**config.mk**
```make
export PLATFORM = ihp-sg13g2
export DESIGN_NAME = rls_inner_product_mac
export DESIGN_NICKNAME = d
export VERILOG_FILES = /design/src/rtl/rls_pkg.sv /design/src/rtl/q_mul.sv /design/src/rtl/rls_inner_product_mac.sv
export SDC_FILE = /design/constraint.sdc
export NUM_CORES = 2
export LEC_CHECK = 0
export BUFFER_PORTS_ARGS = -buffer_cell sg13g2_buf_2
export CORE_MARGIN = 20
export CORE_UTILIZATION = 40
export CTS_CLUSTER_SIZE = 4
export DETAILED_ROUTE_END_ITERATION = 12
export HOLD_SLACK_MARGIN = 0.15
export PLACE_DENSITY_LB_ADDON = 0.12
export SETUP_SLACK_MARGIN = 0.1
export SYNTH_ARGS = -nofsm -noshare
export SYNTH_HDL_FRONTEND = slang
export SYNTH_SLANG_ARGS = --single-unit
```
**constraint.sdc**
```tcl
create_clock -name clk -period 8.3 [get_ports clk]
set_clock_uncertainty 0.1 [all_clocks]
set_input_delay 1.66 -clock clk [delete_from_list [all_inputs] [get_ports clk]]
set_output_delay 1.66 -clock clk [all_outputs]
set_load 0.02 [all_outputs]
```
**src/rtl/rls_pkg.sv**
```systemverilog
// ---------------------------------------------------------------------------
// rls_pkg
// Shared definitions for the RLS datapath: the Q16.16 fixed-point format used
// by every stage (width, fractional bits, the value 1.0 and the saturation
// limits) and the state encoding of the inner-product engine.
// No ports; import with "import rls_pkg::*;".
// ---------------------------------------------------------------------------
package rls_pkg;

  // Q format shared by the regressor, the weights and the inner-product result
  localparam int              Q_W    = 32;
  localparam int              Q_FRAC = 16;
  localparam logic [Q_W-1:0]  Q_ONE  = 32'h0001_0000;
  localparam logic [Q_W-1:0]  Q_MAX  = 32'h7FFF_FFFF;
  localparam logic [Q_W-1:0]  Q_MIN  = 32'h8000_0000;

  // Inner-product engine states: waiting for start, taking element pairs,
  // and the single cycle in which the wide sum is saturated into the result
  typedef enum logic [1:0] {
    IDLE = 2'd0,
    ACC  = 2'd1,
    DONE = 2'd2
  } mac_state_t;

endpackage

```
**src/rtl/q_mul.sv**
```systemverilog
// ---------------------------------------------------------------------------
// q_mul
// Combinational signed fixed-point multiply: the full 2W-bit product of two
// signed Q operands, arithmetically shifted right by FRAC (rounding toward
// minus infinity). The result keeps all 2W-FRAC significant bits so callers
// can accumulate without losing range. Reused by the gain/update stages.
// Ports:
//   a, b : W-bit signed Q operands
//   p    : (2W-FRAC)-bit signed product, same number of fractional bits as a/b
// ---------------------------------------------------------------------------
module q_mul
  import rls_pkg::*;
#(
  parameter int W    = Q_W,
  parameter int FRAC = Q_FRAC
) (
  input  logic [W-1:0]        a,
  input  logic [W-1:0]        b,
  output logic [2*W-FRAC-1:0] p
);

  localparam int PW = 2 * W - FRAC;

  logic signed [2*W-1:0] a_ext;
  logic signed [2*W-1:0] b_ext;
  logic signed [2*W-1:0] full;

  // Operands are sign-extended to the product width before multiplying so the
  // multiply is a true signed W x W product. Dropping the low FRAC bits of an
  // arithmetic shift keeps the Q alignment; the top bits of the shifted value
  // are only sign copies and are discarded by the cast.
  always_comb begin
    a_ext = (2*W)'($signed(a));
    b_ext = (2*W)'($signed(b));
    full  = a_ext * b_ext;
    p     = PW'(full >>> FRAC);
  end

endmodule

```
**src/rtl/rls_inner_product_mac.sv**
```systemverilog
// ---------------------------------------------------------------------------
// rls_inner_product_mac
// Serial fixed-point inner product s = sum a_i*b_i over N element pairs,
// one pair per accepted beat, fed by the regressor shift register and the
// weight store. Products are summed in a wide accumulator and saturated to
// W bits once, after the last pair.
// Ports:
//   clk, reset      : rising-edge clock, asynchronous active-high reset
//   start           : pulse to begin a product (only honoured when idle)
//   abort           : drop the current product, no result is produced
//   a_in, b_in      : element pair (signed Q), qualified by in_valid
//   in_valid        : pair valid this cycle
//   in_ready        : engine takes a pair this cycle (accumulating only)
//   s, ovf          : saturated result and its saturation flag, held
//   s_valid         : one-cycle pulse when s/ovf are updated
//   busy            : a product is in progress
// ---------------------------------------------------------------------------
module rls_inner_product_mac
  import rls_pkg::*;
#(
  parameter int N     = 8,
  parameter int W     = Q_W,
  parameter int FRAC  = Q_FRAC,
  parameter int ACC_W = 48
) (
  input  logic         clk,
  input  logic         reset,
  input  logic         start,
  input  logic         abort,
  input  logic [W-1:0] a_in,
  input  logic [W-1:0] b_in,
  input  logic         in_valid,
  output logic         in_ready,
  output logic [W-1:0] s,
  output logic         s_valid,
  output logic         ovf,
  output logic         busy
);

  localparam int PW    = 2 * W - FRAC;
  localparam int EXT_W = (ACC_W > PW) ? ACC_W : PW;
  localparam int CNT_W = (N > 1) ? $clog2(N) : 1;

  localparam logic [W-1:0]     S_MAX    = {1'b0, {(W-1){1'b1}}};
  localparam logic [W-1:0]     S_MIN    = {1'b1, {(W-1){1'b0}}};
  localparam logic [CNT_W-1:0] CNT_LAST = CNT_W'(N - 1);

  mac_state_t state;
  mac_state_t state_next;

  logic signed [ACC_W-1:0] acc;
  logic        [CNT_W-1:0] cnt;
  logic        [PW-1:0]    prod;
  logic signed [EXT_W-1:0] prod_ext;
  logic signed [EXT_W-1:0] acc_ext;
  logic signed [EXT_W-1:0] sum_ext;
  logic                    beat;
  logic                    last_beat;
  logic                    fits;
  logic                    sat_hi;
  logic                    sat_lo;

  q_mul #(
    .W    (W),
    .FRAC (FRAC)
  ) u_q_mul (
    .a (a_in),
    .b (b_in),
    .p (prod)
  );

  // Ready depends on state alone so the upstream stores never see a
  // combinational path from their own valid back to ready.
  assign in_ready = (state == ACC);

  // A beat is only taken when no abort is pending: abort discards the pair
  // offered in the same cycle.
  assign beat      = in_ready && in_valid && !abort;
  assign last_beat = beat && (cnt == CNT_LAST);

  // Product and accumulator are brought to a common signed width before the
  // add, so the shifted product is sign-extended into the running sum.
  always_comb begin
    prod_ext = EXT_W'($signed(prod));
    acc_ext  = EXT_W'(acc);
    sum_ext  = acc_ext + prod_ext;
  end

  // The sum fits in W bits exactly when every accumulator bit from W-1 up is
  // a copy of the sign; otherwise the sign picks the saturation direction.
  always_comb begin
    fits   = (&acc[ACC_W-1:W-1]) || !(|acc[ACC_W-1:W-1]);
    sat_hi = !fits && !acc[ACC_W-1];
    sat_lo = !fits &&  acc[ACC_W-1];
  end

  // State register.
  always_ff @(posedge clk or posedge reset) begin
    if (reset) begin
      state <= IDLE;
    end else begin
      state <= state_next;
    end
  end

  // Next-state logic. Abort beats everything; start is only looked at when
  // idle, so a start during a product never restarts it. DONE always lasts a
  // single cycle, which is the cycle the result register is loaded.
  always_comb begin
    state_next = state;
    if (abort) begin
      state_next = IDLE;
    end else begin
      case (state)
        IDLE:    if (start)     state_next = ACC;
        ACC:     if (last_beat) state_next = DONE;
        DONE:                   state_next = IDLE;
        default:                state_next = IDLE;
      endcase
    end
  end

  // Datapath: clear the sum on start, accumulate on beats, and on the DONE
  // cycle saturate into s/ovf with a one-cycle s_valid. An abort only drops
  // busy; s and ovf keep the last real result.
  always_ff @(posedge clk or posedge reset) begin
    if (reset) begin
      acc     <= '0;
      cnt     <= '0;
      s       <= '0;
      s_valid <= 1'b0;
      ovf     <= 1'b0;
      busy    <= 1'b0;
    end else begin
      s_valid <= 1'b0;
      if (abort) begin
        busy <= 1'b0;
      end else begin
        case (state)
          IDLE: begin
            if (start) begin
              acc  <= '0;
              cnt  <= '0;
              busy <= 1'b1;
            end
          end
          ACC: begin
            if (beat) begin
              acc <= ACC_W'(sum_ext);
              cnt <= cnt + CNT_W'(1);
            end
          end
          DONE: begin
            if (sat_hi) begin
              s   <= S_MAX;
              ovf <= 1'b1;
            end else if (sat_lo) begin
              s   <= S_MIN;
              ovf <= 1'b1;
            end else begin
              s   <= acc[W-1:0];
              ovf <= 1'b0;
            end
            s_valid <= 1'b1;
            busy    <= 1'b0;
          end
          default: begin
            busy <= 1'b0;
          end
        endcase
      end
    end
  end

endmodule

```
# Word-level counts from Yosys, hierarchy flattened
# Cells that the tools add are included.
[word_totals]
reg_bits = 88
input_bits = 69
output_inout_bits = 36
[op_classes]
eq_ne = 8
add_sub_neg = 2
n_mul = 1
reduce_logical = 18
n_bitwise = 1
mux = 19
[ops]
columns = ["op", "count"]
rows = [
  ["$mux 48", 2],
  ["$pmux 48 s2", 1],
  ["$mul 32x32->64", 1],
  ["$mux 32", 2],
  ["$add 48x48->48", 1],
  ["$reduce_and 17->1", 1],
  ["$reduce_or 17->1", 1],
  ["$mux 1", 6],
  ["$mux 2", 3],
  ["$mux 3", 2],
  ["$pmux 3 s2", 1],
  ["$reduce_and 2->1", 3],
  ["$logic_and 1x1->1", 5],
  ["$logic_not 1->1", 4],
  ["$ne 2x2->1 const B", 2],
  ["$pmux 2 s2", 1],
  ["$reduce_and 4->1", 1],
  ["$add 3x1->3 const B", 1],
  ["$eq 3x3->1 const B", 1],
  ["$ne 3x2->1 const B", 1],
  ["$ne 3x3->1 const B", 1],
  ["$eq 2x1->1 const B", 1],
  ["$eq 2x2->1 const B", 1],
  ["$logic_not 2->1", 1],
  ["other kinds (5)", 5],
]

# Depth between registers and ports, before layout
[depth]
word_depth = 7
depth_mapped = 71

# By module
# From an unflattened synthesis, not the netlist that was laid out.
[unflattened]
hier_cells = 10415
area_unflattened_um2 = 113730.3
[modules_own_cells]
columns = ["module", "instances", "cells_each", "area_each_um2"]
rows = [
  ["q_mul", 1, 9480, 101315.0],
  ["rls_inner_product_mac", 1, 935, 12415.2],
]

# Worst setup path before layout
# OpenSTA, ideal clock, no wires.
[synth_path]
path_kind = "input-to-reg"
startpoint = "input a_in[11]"
endpoint = "register acc[47]"
setup_time_ns = 0.118
cell_stages = 65
t_arrival_ns = 8.642
setup_slack_ns = -0.560
n_path_buf = 13
cell_sequence = "buf_4 -> nand2_1 -> xor2_1 -> xor2_1 -> nor3_1 -> nor4_1 -> xnor2_1 -> a21o_1 -> a221oi_1 -> buf_2 -> and3_1 -> buf_1 -> nor4_2 -> mux2_1 -> buf_2 -> o21ai_1 -> and4_1 -> buf_1 -> (+29 left out) -> a21oi_2 -> o21ai_1 -> a21oi_2 -> o21ai_1 -> a22oi_1 -> buf_2 -> a21oi_2 -> o21ai_1 -> a21oi_2 -> o21ai_1 -> a21oi_2 -> o21ai_1 -> a21o_2 -> a22oi_1 -> buf_4 -> o21ai_1 -> mux2_1 -> nand2_1"
[synth_between]
elab_chain_cells = 4
[synth_lines]
columns = ["element", "line_no", "rtl"]
rows = [
  ["start: declaration", "rls_inner_product_mac.sv:30", "input logic [W-1:0] a_in,"],
  ["$mul 32x32->64", "q_mul.sv:35", "full = a_ext * b_ext;"],
  ["$add 48x48->48", "rls_inner_product_mac.sv:86", "sum_ext = acc_ext + prod_ext;"],
  ["$mux 48", "rls_inner_product_mac.sv:148", "if (beat) begin"],
  ["$pmux 48 s2", "rls_inner_product_mac.sv:139", "case (state)"],
  ["end signal: assignment", "rls_inner_product_mac.sv:149", "acc <= ACC_W'(sum_ext);"],
  ["end: declaration", "rls_inner_product_mac.sv:51", "logic signed [ACC_W-1:0] acc;"],
]
# No other way between the ends. The select of a mux whose other input is x is not followed.
# A chain may end at the register's enable or synchronous reset.

# Final worst setup path
[layout_path]
startpoint = "input b_in[11]"
endpoint = "register acc[46]"
[layout_between]
elab_chain_cells = 4
[layout_lines]
columns = ["element", "line_no", "rtl"]
rows = [
  ["start: declaration", "rls_inner_product_mac.sv:31", "input logic [W-1:0] b_in,"],
  ["$mul 32x32->64", "q_mul.sv:35", ""],
  ["$add 48x48->48", "rls_inner_product_mac.sv:86", ""],
  ["$mux 48", "rls_inner_product_mac.sv:148", ""],
  ["$pmux 48 s2", "rls_inner_product_mac.sv:139", ""],
]
# No other way between the ends. The select of a mux whose other input is x is not followed.

==> flow_summary.ini <==
[outcome]
outcome = finished with violations
violations = max-fanout violations, negative setup slack

[worst_setup_path]
required_ns = 8.30
slowest_stage = a221oi_1
r2r-end = acc[46]$_DFFE_PP0P_
cpMostUsedCell = o21ai_1
rr_startpoint = acc[2]$_DFFE_PP0P_
r2r_slack_ns = 2.48
crit_arrival_ns = 9.72
cp-start-kind = input port
cpPeakStageDelay_ns = 0.22
crit_type = input port to flip-flop
end_kind = flip-flop
cp_max_fo = 6
r2r_cells = 48

[logic_synthesis]
synth_top_area_cell = xnor2_1
synth_area_um2 = 105000
synthTopCellsByArea = xnor2_1 (23%), nand2_1 (12%), o21ai_1 (8.5%), xor2_1 (6.3%), a21oi_1 (5.4%)
syn_nets = 10000
syn_inst = 9978
synth_top_area_share = 0.232
synth-main-ff-cell = dfrbpq_1
synth_cell_types = 39
synth_seq_cells = 88
synth_warnings = 1
syn_avg_cell_area_um2 = 10.5
ys_seq_area_frac = 0.0411

[die]
coreArea_um2 = 259000
die_x_um = 552
io_pins = 105
n_tap_cell = 0
dieArea_um2 = 305000
die_h_um = 552
initial_utilization = 0.405
row_count = 134

[timing]
rsz0062_at_grt = yes
hold_viol = 0
fin_crit_sh = 1.17
setup_viol = 19
tightest_slew_ns = 0.681
maxSlewHeadroom = 0.728
slew_violations = 0
period_minus_slack_ns = 9.72
drv_fanout = 1
worst_slack_ns = -1.42
fmax_mhz = 103
setup-tns-final_ns = -16.48

[run]
cap_violations = 0

[worst_hold_path]
hold_path.class = flip-flop to flip-flop
hold_start = acc[4]$_DFFE_PP0P_
hold_path_depth = 2
min_to = acc[4]$_DFFE_PP0P_

[detailed_routing]
ant_nets = 0
wl_metal2_mm = 151
num_vias = 72100
avgRoutedWirePerCell_um = 21.2
first_pass_iters = 5
drt-initial-drc-count = 4068
wl_metal4_mm = 14.6
dr_wl_metal3_mm = 108
drc_errors = 0
wl_mm = 273
via_per_inst = 5.58

[cts]
clockBufferDepth = 2
cts_root_buf = buf_16
clk_latency_ns = 0.22
cts-buffers-inserted = 17
hold_buffers = 0
cts.sinks = 88
clk_pin_slew_ns = 0.03
cts_tree = done
htreeDepth = 4

[global_route]
antenna_found_initial = 6
grt_max_degree = 17
grt_pass1_vias = 66500
grt_pass1_wl_mm = 424
overflow = 0
grtUsageTotal = 0.111

[placed_design]
io_buffers = 104
gp_congestion = 0.491
placed_area_um2 = 123000
dp.cells = 12300
place_hpwl_mm = 234

[finish]
finish.utilization = 0.505
final_area_um2 = 131000
area_growth_pct = 24.8
layout-drive-gt1-share = 0.0777
fin_nets = 13000
stdcell_count = 12900
timing repair:
| action | CTS | global route |
|---|---|---|
| pin swaps | 331 | 351 |
| resized for setup | 364 | 181 |
| setup buffers | 364 | 176 |
| setup endpoints to repair | 15 | 21 |
cell families (layout without fill, tap and decap cells):
group / Yosys count / count (layout) / synth area share
DFF: 88 / 88 / 0.0411
and+or+nand+nor: 4059 / 4059 / 0.320
muxes: 73 / 73 / 0.0128
other: 0 / 1 / 0
buffers and inverters: 1424 / 4356 / 0.123
AOI/OAI and AO/OA: 2201 / 2201 / 0.208
xor gates and xnor gates: 2133 / 2133 / 0.295
placed cells by master, fill, tap and decap left out, types with 79 or more instances in the layout:
cell / n
buf_1: 3302
nand2_1: 1721
xnor2_1: 1679
o21ai_1: 989
nor2_1: 694
a21oi_1: 560
xor2_1: 454
buf_2: 440
a21o_1: 264
inv_1: 260
and2_1: 260
or2_1: 248
a22oi_1: 219
buf_8: 214
nand3_1: 211
nand4_1: 201
nand2b_1: 184
nor2b_1: 135
nor3_1: 102
dfrbpq_1: 88
a21oi_2: 82
a221oi_1: 79
buf_4: 79
flip-flops by register name (all words and copies together) (netlist names):
name,count
s_valid,1
s,32
ovf,1
acc,48
state,2
cnt,3
busy,1
Yosys cell counts, types with 26 or more instances:
library cell,number
nor2b_1,141
a21oi_1,625
buf_1,762
and2_1,261
and3_1,49
and4_1,26
o21ai_1,989
buf_2,172
inv_1,255
nor3_1,115
nand3_1,211
a21o_1,270
dfrbpq_1,88
xor2_1,454
or3_1,55
nor2_1,706
mux2_1,72
nand3b_1,32
nand4_1,201
buf_4,129
nor4_1,29
or2_1,248
a22oi_1,219
nand2b_1,184
a221oi_1,79
buf_8,97
nand2_1,1771
xnor2_1,1679
worst max path at each step:
stage / startpoint / end / slack [ns] / depth (start not counted)
final: b_in[11] / acc[46]$_DFFE_PP0P_ / -1.42 / 70
after CTS: a_in[1] / acc[45]$_DFFE_PP0P_ / -0.68 / 63
after detailed placement: a_in[10] / acc[46]$_DFFE_PP0P_ / -1.37 / 62
after global routing: b_in[2] / acc[46]$_DFFE_PP0P_ / -2.08 / 69
after global placement: a_in[12] / acc[45]$_DFFE_PP0P_ / -1.20 / 57
after floorplan: b_in[2] / acc[45]$_DFFE_PP0P_ / -0.43 / 66
routing by layer:
metal	global-route usage	part of all wire	vias up
Metal1	-	-	38300
Metal2	0.290	0.55	31500
Metal3	0.163	0.39	2149
Metal4	0.00411	0.053	20
Metal5	0	0.00047	-
layout make-up:
| class | count | area (um^2) |
|---|---|---|
| antenna | 1 | 5.44 |
| clock buffer | 17 | 771 |
| clock inverter | 8 | 43.5 |
| fill | 16600 | 128000 |
| inverter | 258 | 1420 |
| multi-input combinational | 8466 | 88600 |
| sequential | 88 | 4310 |
| timing repair buffer | 4073 | 35900 |
through the flow:
stage | hold WS, ns | setup WS [ns]
floorplan | 0.161 | -0.430
global placement | 0.169 | -1.20
detailed placement | 0.180 | -1.37
CTS | 0.187 | -0.684
global route | 0.208 | -2.08
finish | 0.185 | -1.42
worst max-delay path: cells and delay by family:
kind	cells	cell delay [ns]
AOI/OAI and AO/OA	31	3.69
buffers and inverters	19	1.80
and+or+nand+nor	11	1.17
xor gates and xnor gates	7	1.01
muxes	2	0.34
Power is left out: the tool's default activity adds up to more than one toggle a clock period on the data nets, which glitch-free logic cannot reach.
